==> src/rtl/bound_flasher_pkg.sv <==
// Shared state encoding for the bound flasher family.
// Encodings are fixed because current_state is exported for debug/status.
package bound_flasher_pkg;

  localparam int STATE_W = 3;

  typedef enum logic [STATE_W-1:0] {
    IDLE    = 3'd0,
    UP_FULL = 3'd1,
    DN_A    = 3'd2,
    UP_B    = 3'd3,
    DN_ZERO = 3'd4,
    UP_A    = 3'd5,
    DN_END  = 3'd6,
    DN_K1   = 3'd7
  } bf_state_e;

  // Fill phases add a lamp per step; every other active phase removes one.
  function automatic logic is_up(input bf_state_e s);
    return (s == UP_FULL) || (s == UP_B) || (s == UP_A);
  endfunction

endpackage

==> src/rtl/bound_flasher_param_prescaler.sv <==
// Step-rate divider: tick pulses once every STEP_DIV clocks; clear restarts the count.
module bf_step_prescaler #(
  parameter int STEP_DIV = 1
) (
  input  logic clk,
  input  logic reset,
  input  logic clear,
  output logic tick
);

  localparam int CW = (STEP_DIV > 1) ? $clog2(STEP_DIV) : 1;
  localparam logic [CW-1:0] LAST = CW'(STEP_DIV - 1);

  logic [CW-1:0] count_reg;

  assign tick = (count_reg == LAST);

  always_ff @(posedge clk or posedge reset) begin
    if (reset) begin
      count_reg <= '0;
    end else if (clear || tick) begin
      count_reg <= '0;
    end else begin
      count_reg <= count_reg + 1'b1;
    end
  end

endmodule

==> src/rtl/bound_flasher_param.sv <==
// Parametrised bound flasher: thermometer LED bar driven through a fixed fill/drain sequence.
// Optional BOUND_FLASHER_SYNC_EN inserts a 2-flop synchroniser on flick.
module bound_flasher_param
  import bound_flasher_pkg::*;
#(
  parameter int N_LED    = 16,
  parameter int BOUND_A  = 5,
  parameter int BOUND_B  = 10,
  parameter int STEP_DIV = 1
) (
  input  logic                         clk,
  input  logic                         reset,
  input  logic                         flick,
  output logic [N_LED-1:0]             LED,
  output logic [STATE_W-1:0]           current_state,
  output logic [$clog2(N_LED+1)-1:0]   current_index
);

  localparam int IW = $clog2(N_LED + 1);
  localparam logic [IW-1:0] LIT_A    = IW'(BOUND_A);
  localparam logic [IW-1:0] LIT_A1   = IW'(BOUND_A + 1);
  localparam logic [IW-1:0] LIT_B1   = IW'(BOUND_B + 1);
  localparam logic [IW-1:0] LIT_FULL = IW'(N_LED);

  bf_state_e        state_reg;
  logic [IW-1:0]    lit_count_reg;
  logic [N_LED-1:0] led_reg;
  logic             flick_prev_reg;
  logic             flick_pend_reg;
  logic             flick_s;
  logic             flick_evt;
  logic             step_tick;
  logic             presc_clear;
  logic [IW-1:0]    lit_inc;
  logic [IW-1:0]    lit_dec;
  logic [N_LED-1:0] led_up;
  logic [N_LED-1:0] led_dn;

`ifdef BOUND_FLASHER_SYNC_EN
  logic [1:0] sync_reg;

  always_ff @(posedge clk or posedge reset) begin
    if (reset) begin
      sync_reg <= 2'b00;
    end else begin
      sync_reg <= {sync_reg[0], flick};
    end
  end

  assign flick_s = sync_reg[1];
`else
  assign flick_s = flick;
`endif

  assign flick_evt   = flick_s & ~flick_prev_reg;
  assign presc_clear = (state_reg == IDLE) && flick_evt;

  bf_step_prescaler #(
    .STEP_DIV (STEP_DIV)
  ) u_prescaler (
    .clk   (clk),
    .reset (reset),
    .clear (presc_clear),
    .tick  (step_tick)
  );

  // The bar is always a thermometer code, so a step is a one-bit shift.
  assign lit_inc = lit_count_reg + 1'b1;
  assign lit_dec = lit_count_reg - 1'b1;
  assign led_up  = {led_reg[N_LED-2:0], 1'b1};
  assign led_dn  = {1'b0, led_reg[N_LED-1:1]};

  always_ff @(posedge clk or posedge reset) begin
    if (reset) begin
      state_reg      <= IDLE;
      lit_count_reg  <= '0;
      led_reg        <= '0;
      flick_prev_reg <= 1'b0;
      flick_pend_reg <= 1'b0;
    end else begin
      flick_prev_reg <= flick_s;

      // A new event wins over the per-tick clear so it is seen on the following tick.
      if (flick_evt && (state_reg != IDLE)) begin
        flick_pend_reg <= 1'b1;
      end else if (step_tick) begin
        flick_pend_reg <= 1'b0;
      end

      if (state_reg == IDLE) begin
        if (flick_evt) begin
          state_reg <= UP_FULL;
        end
      end else if (step_tick) begin
        if (is_up(state_reg)) begin
          lit_count_reg <= lit_inc;
          led_reg       <= led_up;
        end else begin
          lit_count_reg <= lit_dec;
          led_reg       <= led_dn;
        end

        case (state_reg)
          UP_FULL: begin
            if (flick_pend_reg && ((lit_inc == LIT_A1) || (lit_inc == LIT_B1))) begin
              state_reg <= DN_K1;
            end else if (lit_inc == LIT_FULL) begin
              state_reg <= DN_A;
            end
          end
          DN_A:    if (lit_dec == LIT_A) state_reg <= UP_B;
          UP_B:    if (lit_inc == LIT_B1) state_reg <= flick_pend_reg ? DN_A : DN_ZERO;
          DN_ZERO: if (lit_dec == '0) state_reg <= UP_A;
          UP_A:    if (lit_inc == LIT_A1) state_reg <= flick_pend_reg ? DN_ZERO : DN_END;
          DN_END:  if (lit_dec == '0) state_reg <= IDLE;
          DN_K1:   if (lit_dec == '0) state_reg <= UP_FULL;
          default: state_reg <= IDLE;
        endcase
      end
    end
  end

  assign LED           = led_reg;
  assign current_state = state_reg;
  assign current_index = lit_count_reg;

endmodule

==> config.mk <==
export PLATFORM = ihp-sg13g2
export DESIGN_NAME = bound_flasher_param
export DESIGN_NICKNAME = d
export VERILOG_FILES = /design/src/rtl/bound_flasher_pkg.sv /design/src/rtl/bound_flasher_param_prescaler.sv /design/src/rtl/bound_flasher_param.sv
export SDC_FILE = /design/constraint.sdc
export NUM_CORES = 1
export LEC_CHECK = 0
export ABC_AREA = 1
export BUFFER_PORTS_ARGS = -buffer_cell sg13g2_buf_2
export CELL_PAD_IN_SITES_DETAIL_PLACEMENT = 1
export CELL_PAD_IN_SITES_GLOBAL_PLACEMENT = 1
export CORE_MARGIN = 30
export CORE_UTILIZATION = 43
export DETAILED_ROUTE_END_ITERATION = 6
export HOLD_SLACK_MARGIN = 0.02
export MAX_ROUTING_LAYER = Metal4
export PLACE_DENSITY_LB_ADDON = 0.1
export SYNTH_ARGS = -nofsm -noshare
export SYNTH_HDL_FRONTEND = slang
export SYNTH_SLANG_ARGS = --single-unit
==> constraint.sdc <==
create_clock -name clk -period 1.2 [get_ports clk]
set_input_delay 0.12 -clock clk [delete_from_list [all_inputs] [get_ports clk]]
set_output_delay 0.12 -clock clk [all_outputs]
set_load 0.01 [all_outputs]
==> summary.txt, run 1 <==
status -> finished clean
minimum clock period -> 1.11 ns
family with the most delay on the worst path -> simple AND/OR/NAND/NOR gates
Post-DP HPWL -> 4670 µm
Starting DRT DRC Count -> 90
CP max FO -> 5
ys flop type -> dfrbpq_1
Synth top area share -> 0.502
multiplexer share of the synthesized area -> 0
most common cell in the netlist -> nand2_1
# IOs -> 27
first drt pass iteration count -> 4
Least-Margin Pin Slew -> 0.250 ns
Starting Density -> 0.440
post-synthesis instance area -> 0.00254 mm²
clk slew on worst S/H paths -> 0.05 ns
insertion delay to the later sink of the worst-skew pair -> 0.19 ns
cells along the critical path -> inv_1 > nand2_1 > o21ai_1 > nand3_1 > inv_1 > nand2_2 > nor2_2 > nand2_1 > nand2_1
largest vdd supply drop -> 18500 µV
initial antenna violation count -> 0
post-synthesis xor/xnor area fraction -> 0.0286
Chip Width -> 137 µm
WL per Instance -> 25.7 µm
most frequent cells after synthesis -> nand2_1, inv_1, dfrbpq_1
max-slew violations -> 0
final non-filler cell total -> 221
Power Dens Cells -> 1300 mW/mm²
Most common cell on crit path -> nand2_1
Syn Nets -> 179
routed length on Metal2 -> 3280 µm
Simple-Gate Fraction of Synth Area -> 0.218
worst setup path class -> reg2reg
final WL -> 5680 µm
Layout fillers -> 417
cts bufs inserted -> 5
row count -> 20
port bufs -> 26
Worst setup EP type -> flip-flop
Inserted Diodes -> 0
Die H -> 137 µm
Compound-Gate Fraction of Synth Area -> 0.167
post-route clock period utilization -> 0.924
post-synthesis cell type count -> 22
die area -> 0.0187 mm²
first-pass GRT wire length -> 9250 µm
crit-path max cell delay -> 0.23 ns
CP max stage cell -> dfrbpq_1
final hold vios -> 0
gr usage total -> 0.0592
Metal4 wire len -> 85 µm
# DRC -> 0
Setup TNS -> 0 ns
register area share after synthesis -> 0.502
reg2reg setup slack -> 0.09 ns
worst path arrival time -> 1.19 ns
clk sinks -> 26
worst setup path startpoint -> current_index[1]
Leak -> 167 nW
ranking of synthesized cells by area -> dfrbpq_1, nand2_1, o21ai_1
Post-DP Area -> 0.00286 mm²
reg2reg start -> current_index[1]
final instance area -> 0.00297 mm²
global route overflow -> 0
largest net degree at the start of global routing -> 9
warnings from Yosys -> 1
Worst Path Buf+Inv -> 2
vias -> 1285
RSZ-0062 raised after global routing -> no
share of layout cells above drive strength 1 -> 0.262
Clock Tree Buf Depth -> 2
synthesized instance count -> 176
crit path launch type -> flip-flop
Final nets -> 224
H-tree depth -> 2
final setup vio count -> 0
antenna viol nets, final -> 0
largest area contributor in the synthesized netlist -> dfrbpq_1
r2r worst-path depth -> 9
largest family of logic cells by synthesized area -> simple AND/OR/NAND/NOR gates
Slew Limit Headroom -> 0.900
Root Driver -> buf_4
fmax -> 0.902 GHz
Largest register FFs -> 16
GP Congestion -> 0.602
max-cap violations -> 0
Hold/Removal Path Class -> in2async
Layout area overhead -> 17.2%
Setup Skew -> 0.00187 ns
# Taps -> 0
Avg Cell Area, Syn -> 14.4 µm²
Fin Hold WS -> 0.246 ns
core area -> 0.00577 mm²
vias in the first global route -> 1414
Metal3 wire length -> 2320 µm
Tot Pwr -> 0.00385 W
worst path required time -> 1.28 ns
routed vias/inst -> 5.81
max-fanout violation count -> 0
Placed Instances -> 213
CTS tree -> done
Reg2Reg Capture Point -> current_state[1]
flops & latches, synth -> 26
==> layout by cell type (no fill, tap or decap), drive strengths merged <==
master / count
nor3: 2
and2: 1
a221oi: 1
dfrbpq: 26
a21oi: 4
nand2b: 1
buf: 46
dlygate4sd3: 1
nand3: 5
nor2: 15
o21ai: 20
nor2b: 2
nand4: 1
a21o: 1
nand2: 40
xnor2: 5
a22oi: 16
inv: 34
==> metrics by stage <==
step	setup WS (ns)	util
2_1_floorplan	0.236	-
3_3_place_gp	0.146	0.495
3_5_place_dp	0.0858	0.495
4_1_cts	0.0611	0.512
5_1_grt	0.00463	0.515
6_report	0.0916	0.515
==> logic make-up (layout without fill, tap and decap cells) <==
logic type             count (synthesis)  in the layout
buffers and inverters                 36             81
AND/OR/NAND/NOR                       67             67
flip-flops                            26             26
XOR/XNOR                               5              5
AO/OA/AOI/OAI                         42             42
==> layout make-up <==
class / count / area [µm²] / share of cell area
inverter: 32 / 181 / 0.0611
clock inverter: 2 / 10.9 / 0.00366
timing repair buffer: 42 / 370 / 0.125
multi-input combinational: 114 / 1060 / 0.356
sequential: 26 / 1280 / 0.430
clock buffer: 5 / 72.6 / 0.0244
==> worst max-delay path by stage <==
stage,endpoint,slack (ns),cells past startpoint
floorplan,current_state[0],0.24,8
global placement,LED[3],0.15,7
detailed placement,LED[12],0.09,7
CTS,LED[12],0.06,7
global route,current_state[0],0.005,8
finish,current_state[1],0.09,9
==> timing repair <==
| item | 4_1_cts | 5_1_grt |
|---|---|---|
| hold buffers | 1 | 0 |
| endpoints found under the setup margin | 0 | 13 |
| setup buffers | 0 | 0 |
| hold endpoints to repair | 1 | 0 |
| gates resized for setup | 0 | 7 |
==> metal layers <==
metal,vias to the layer above,GRT usage,part of all wire
Metal5,-,-,0
Metal4,0,0,0.015
Metal3,10,0.0621,0.41
Metal2,592,0.115,0.58
Metal1,683,-,-
==> power breakdown <==
| group | internal [W] | switching [W] |
|---|---|---|
| combinational | 0.000622 | 0.000961 |
| clock | 0.000159 | 0.000189 |
| sequential | 0.00167 | 0.000252 |
| total | 0.00245 | 0.00140 |
Power figures use the tool's default switching activity.
==> run 2, diff against run 1 <==
- CELL_PAD_IN_SITES_GLOBAL_PLACEMENT: 1 -> 2
- CORE_UTILIZATION: 43 -> 35
==> summary.txt, run 2 (same netlist as run 1, synthesis figures left out) <==
CP max FO -> 6 (+1)
largest net degree at the start of global routing -> 9 (unchanged)
first-pass GRT wire length -> 8940 µm (-3.4%)
final instance area -> 0.00297 mm² (about the same)
Worst setup EP type -> flip-flop
initial antenna violation count -> 0 (unchanged)
Final nets -> 225 (+0.45%)
max-slew violations -> 0 (unchanged)
post-route clock period utilization -> 0.903 (-0.0207)
Chip Width -> 145 µm (+6.1%)
row count -> 22 (+10%)
Root Driver -> buf_4
CP max stage cell -> dfrbpq_1
Setup Skew -> 0.00455 ns (+0.00268 ns)
final setup vio count -> 0 (unchanged)
core area -> 0.00703 mm² (+22%)
Starting DRT DRC Count -> 63 (-30%)
CTS tree -> done
insertion delay to the later sink of the worst-skew pair -> 0.20 ns (about the same)
largest vdd supply drop -> 11600 µV (-37%)
max-cap violations -> 0 (unchanged)
worst path arrival time -> 1.16 ns (-0.03 ns)
Starting Density -> 0.361 (-0.0786)
H-tree depth -> 2 (unchanged)
share of layout cells above drive strength 1 -> 0.252 (-0.0102)
die area -> 0.0211 mm² (+13%)
# IOs -> 27 (unchanged)
final hold vios -> 0 (unchanged)
Most common cell on crit path -> buf_1
status -> finished clean
vias -> 1275 (-0.78%)
global route overflow -> 0 (unchanged)
crit-path max cell delay -> 0.24 ns (about the same)
fmax -> 0.923 GHz (+2.3%)
worst path required time -> 1.27 ns (about the same)
final non-filler cell total -> 222 (+0.45%)
Inserted Diodes -> 0 (unchanged)
Die H -> 145 µm (+6.1%)
worst setup path class -> reg2reg
Metal4 wire len -> 14 µm (-84%)
Power Dens Cells -> 1300 mW/mm² (+0.22%)
first drt pass iteration count -> 4 (unchanged)
commonest cells after routing, fill and taps aside -> nand2_1, inv_1, buf_2, dfrbpq_1, o21ai_1
GP Congestion -> 0.594 (-1.3%)
Placed Instances -> 213 (unchanged)
worst setup path startpoint -> current_state[2]
Slew Limit Headroom -> 0.915 (+0.0150)
# Taps -> 0 (unchanged)
pre-CTS WS -> 0.0636 ns (-0.0222 ns)
routed vias/inst -> 5.74 (-1.2%)
reg2reg start -> current_state[2]
Layout area overhead -> 17.2% (about the same)
Least-Margin Pin Slew -> 0.212 ns (-0.0377 ns)
WL per Instance -> 25.6 µm (-0.36%)
vias in the first global route -> 1422 (+0.57%)
clk slew on worst S/H paths -> 0.05 ns (about the same)
final WL -> 5690 µm (about the same)
max-fanout violation count -> 0 (unchanged)
clk sinks -> 26 (unchanged)
cts bufs inserted -> 5 (unchanged)
routed length on Metal2 -> 3230 µm (-1.4%)
gr usage total -> 0.0510 (-0.00817)
Leak -> 242 nW (+45%)
minimum clock period -> 1.08 ns (-0.0248 ns)
commonest non-fill, non-tap cell in the layout -> nand2_1
Hold/Removal Path Class -> in2async
crit path launch type -> flip-flop
# DRC -> 0 (unchanged)
cells along the critical path -> inv_2 > nand2_2 > nor2_2 > buf_1 > buf_1 > a22oi_1 > o21ai_1
Post-DP Area -> 0.00285 mm² (-0.13%)
Final WS setup -> 0.116 ns (+0.0248 ns)
Largest register FFs -> 16 (unchanged)
antenna viol nets, final -> 0 (unchanged)
Clock Tree Buf Depth -> 2 (unchanged)
Post-DP HPWL -> 4450 µm (-4.7%)
Metal3 wire length -> 2450 µm (+5.2%)
port bufs -> 26 (unchanged)
run 2: cell count changes in the layout (fill, tap and decap cells not counted):
cell and delta:
buf_2 -2, dfrbpq_1 -1, nand2_1 +1, buf_1 +3, dfrbpq_2 +1, nand2_2 -1
run 2: stage by stage:
step	TNS (ns)	hold WS [ns]	util	power, W
after global placement	0	0.230	0.406	0.00348
after global routing	-0.00352	0.234	0.423	0.00414
after detailed placement	0	0.228	0.406	0.00352
after floorplan	0	0.152	-	0.00287
after CTS	0	0.223	0.420	0.00388
final	0	0.228	0.423	0.00387
run 2: final timing paths:
path	endpoint	slack [ns]	cells past startpoint
max in group asynchronous	current_index[1]	0.69	3
max reg2reg	LED[13]	0.12	7
max	LED[13]	0.12	7
min in group clk	flick_pend_reg	0.28	1
min reg2reg	flick_pend_reg	0.28	1
min	LED[5]	0.23	2
run 2: cell type report:
| class | instances | area [µm²] |
|---|---|---|
| Clock buffer | 5 | 72.6 |
| Clock inverter | 2 | 10.9 |
| Fill cell | 537 | 4050 |
| Inverter | 32 | 181 |
| Multi-Input combinational cell | 114 | 1050 |
| Sequential cell | 26 | 1280 |
| Timing Repair Buffer | 43 | 374 |
run 2: report_power, final:
part	switching [W]	internal [W]
logic	0.000942	0.000619
clock network	0.000205	0.000160
registers	0.000267	0.00167
total	0.00141	0.00245
run 2: worst max-delay path: cells and delay by family, from the launching register on:
| family | cells | cell delay, ns |
|---|---|---|
| buffers and inverters | 3 | 0.39 |
| DFF | 1 | 0.24 |
| and+or+nand+nor | 2 | 0.18 |
| AOI/OAI and AO/OA | 2 | 0.14 |
run 2: metal layers:
metal   share of wire  global-route usage  vias up
Metal1              -                   -      684
Metal2           0.57              0.0967      585
Metal3           0.43              0.0552        6
Metal4         0.0025                   0        0
Metal5              0                   -        -
run 2: timing repair:
item	in CTS	in global routing
endpoints found under the setup margin	0	15
hold buffers	1	0
setup buffers	0	1
gates resized for setup	0	7
endpoints found under the hold margin	1	0
==> run 3, diff against run 2 <==
- CORE_UTILIZATION: 35 -> 36
- CTS_BUF_LIST: default -> sg13g2_buf_8
- GPL_TIMING_DRIVEN: default -> 1
==> summary.txt, run 3 (same netlist as run 1, synthesis figures left out) <==
status -> finished clean
Root Driver -> buf_8
RSZ-0062 raised after global routing -> no
Post-DP Area -> 0.00287 mm² (+0.51%)
vias -> 1283 (+0.63%)
r2r worst-path depth -> 8 (+1)
largest vdd supply drop -> 13200 µV (+13%)
Hold/Removal Path Class -> in2reg
CP max FO -> 5 (-1)
final WL -> 5680 µm (-0.18%)
Hold Path Origin -> flick
Starting Density -> 0.365 (+0.00415)
Setup Skew -> 0.00341 ns (-0.00114 ns)
clk sinks -> 26 (unchanged)
fin util -> 0.433 (+0.00957)
# IOs -> 27 (unchanged)
Setup Fix Bufs, Post-CTS -> 0 (unchanged)
global route overflow -> 0 (unchanged)
commonest non-fill, non-tap cell in the layout -> nand2_1
# DRC -> 0 (unchanged)
Slew Limit Headroom -> 0.901 (-0.0146)
worst setup path startpoint -> current_index[3]
cts bufs inserted -> 5 (unchanged)
worst path arrival time -> 1.12 ns (-0.04 ns)
Die H -> 144 µm (-0.82%)
Leak -> 240 nW (-0.95%)
Tot Pwr -> 0.00407 W (+5.2%)
GP Congestion -> 0.591 (-0.54%)
hold buffers post-CTS -> 0 (-1)
Setup TNS -> 0 ns (unchanged)
row count -> 22 (unchanged)
gr usage total -> 0.0550 (+0.00403)
final instance area -> 0.00301 mm² (+1.1%)
clk slew on worst S/H paths -> 0.03 ns (-0.02 ns)
worst path required time -> 1.22 ns (-0.05 ns)
core area -> 0.00695 mm² (-1.1%)
Worst setup EP type -> flip-flop
die area -> 0.0207 mm² (-1.6%)
max-cap violations -> 0 (unchanged)
Largest register FFs -> 16 (unchanged)
Starting DRT DRC Count -> 56 (-11%)
final hold vios -> 0 (unchanged)
# Taps -> 0 (unchanged)
insertion delay to the later sink of the worst-skew pair -> 0.14 ns (-0.06 ns)
Post-DP HPWL -> 4500 µm (+1.2%)
max-slew violations -> 0 (unchanged)
WL per Instance -> 25.8 µm (+0.73%)
max-fanout violation count -> 0 (unchanged)
Chip Width -> 144 µm (-0.82%)
post-route clock period utilization -> 0.914 (+0.0110)
routed vias/inst -> 5.83 (+1.5%)
minimum clock period -> 1.10 ns (+0.0132 ns)
Power Dens Cells -> 1350 mW/mm² (+4.0%)
Placed Instances -> 213 (unchanged)
antenna viol nets, final -> 0 (unchanged)
fmax -> 0.912 GHz (-1.2%)
H-tree depth -> 2 (unchanged)
final non-filler cell total -> 220 (-0.90%)
initial antenna violation count -> 0 (unchanged)
Clock Tree Buf Depth -> 2 (unchanged)
port bufs -> 26 (unchanged)
CTS tree -> done
crit path launch type -> flip-flop
commonest cells after routing, fill and taps aside -> nand2_1, inv_1, buf_2, dfrbpq_1, o21ai_1
largest net degree at the start of global routing -> 9 (unchanged)
final setup vio count -> 0 (unchanged)
first-pass GRT wire length -> 9140 µm (+2.3%)
Inserted Diodes -> 0 (unchanged)
worst hold stages -> 1
first drt pass iteration count -> 4 (unchanged)
Final nets -> 223 (-0.89%)
share of layout cells above drive strength 1 -> 0.250 (-0.00225)
Layout area overhead -> 18.5%
worst setup path class -> reg2reg
reg2reg start -> current_index[3]
Least-Margin Pin Slew -> 0.249 ns (+0.0366 ns)
vias in the first global route -> 1420 (-0.14%)
[run 3: worst paths after layout]
check / end / slack, ns
max: current_state[0] / 0.10
min: flick_prev_reg / 0.07
max reg2reg: current_state[0] / 0.10
max in group asynchronous: flick_pend_reg / 0.62
min in group asynchronous: LED[3] / 0.25
min reg2reg: flick_pend_reg / 0.26
[run 3: critical path, stage by stage (launching register included)]
cell,delay (ns)
dfrbpq_1,0.25
nand2_2,0.09
nor2_2,0.07
xnor2_1,0.13
o21ai_1,0.12
o21ai_1,0.13
nand2_2,0.09
nand2_1,0.04
nand2_1,0.05
[run 3: stage by stage]
step | worst slack [ns] | hold WS [ns]
2_1_floorplan | 0.236 | 0.152
3_3_place_gp | 0.0663 | 0.229
3_5_place_dp | -0.00504 | 0.230
4_1_cts | 0.0312 | 0.0720
5_1_grt | 0.00473 | 0.0691
6_report | 0.103 | 0.0748
[run 3: area by class of cell]
type / instances / area [µm²]
Inverter: 32 / 185
Clock inverter: 2 / 10.9
Fill cell: 506 / 3940
Multi-Input combinational cell: 114 / 1050
Sequential cell: 26 / 1280
Clock buffer: 5 / 118
Timing Repair Buffer: 41 / 365
[run 3: timing repair]
action | 4_1_cts | 5_1_grt
cloned | 0 | 0
endpoints found under the setup margin | 5 | 21
pin swaps | 0 | 0
resized for setup | 1 | 5
[run 3: power breakdown]
group	switching [W]	total (W)	internal, W
combinational	0.000956	0.00160	0.000644
sequential	0.000267	0.00194	0.00167
clock	0.000213	0.000526	0.000313
[run 3: per-layer routing]
metal   track usage  wire, µm  vias to the layer above
Metal1            -         -                      682
Metal2        0.102      3220                      595
Metal3       0.0611      2440                        6
Metal4            0        14                        0
Metal5            -         0                        -
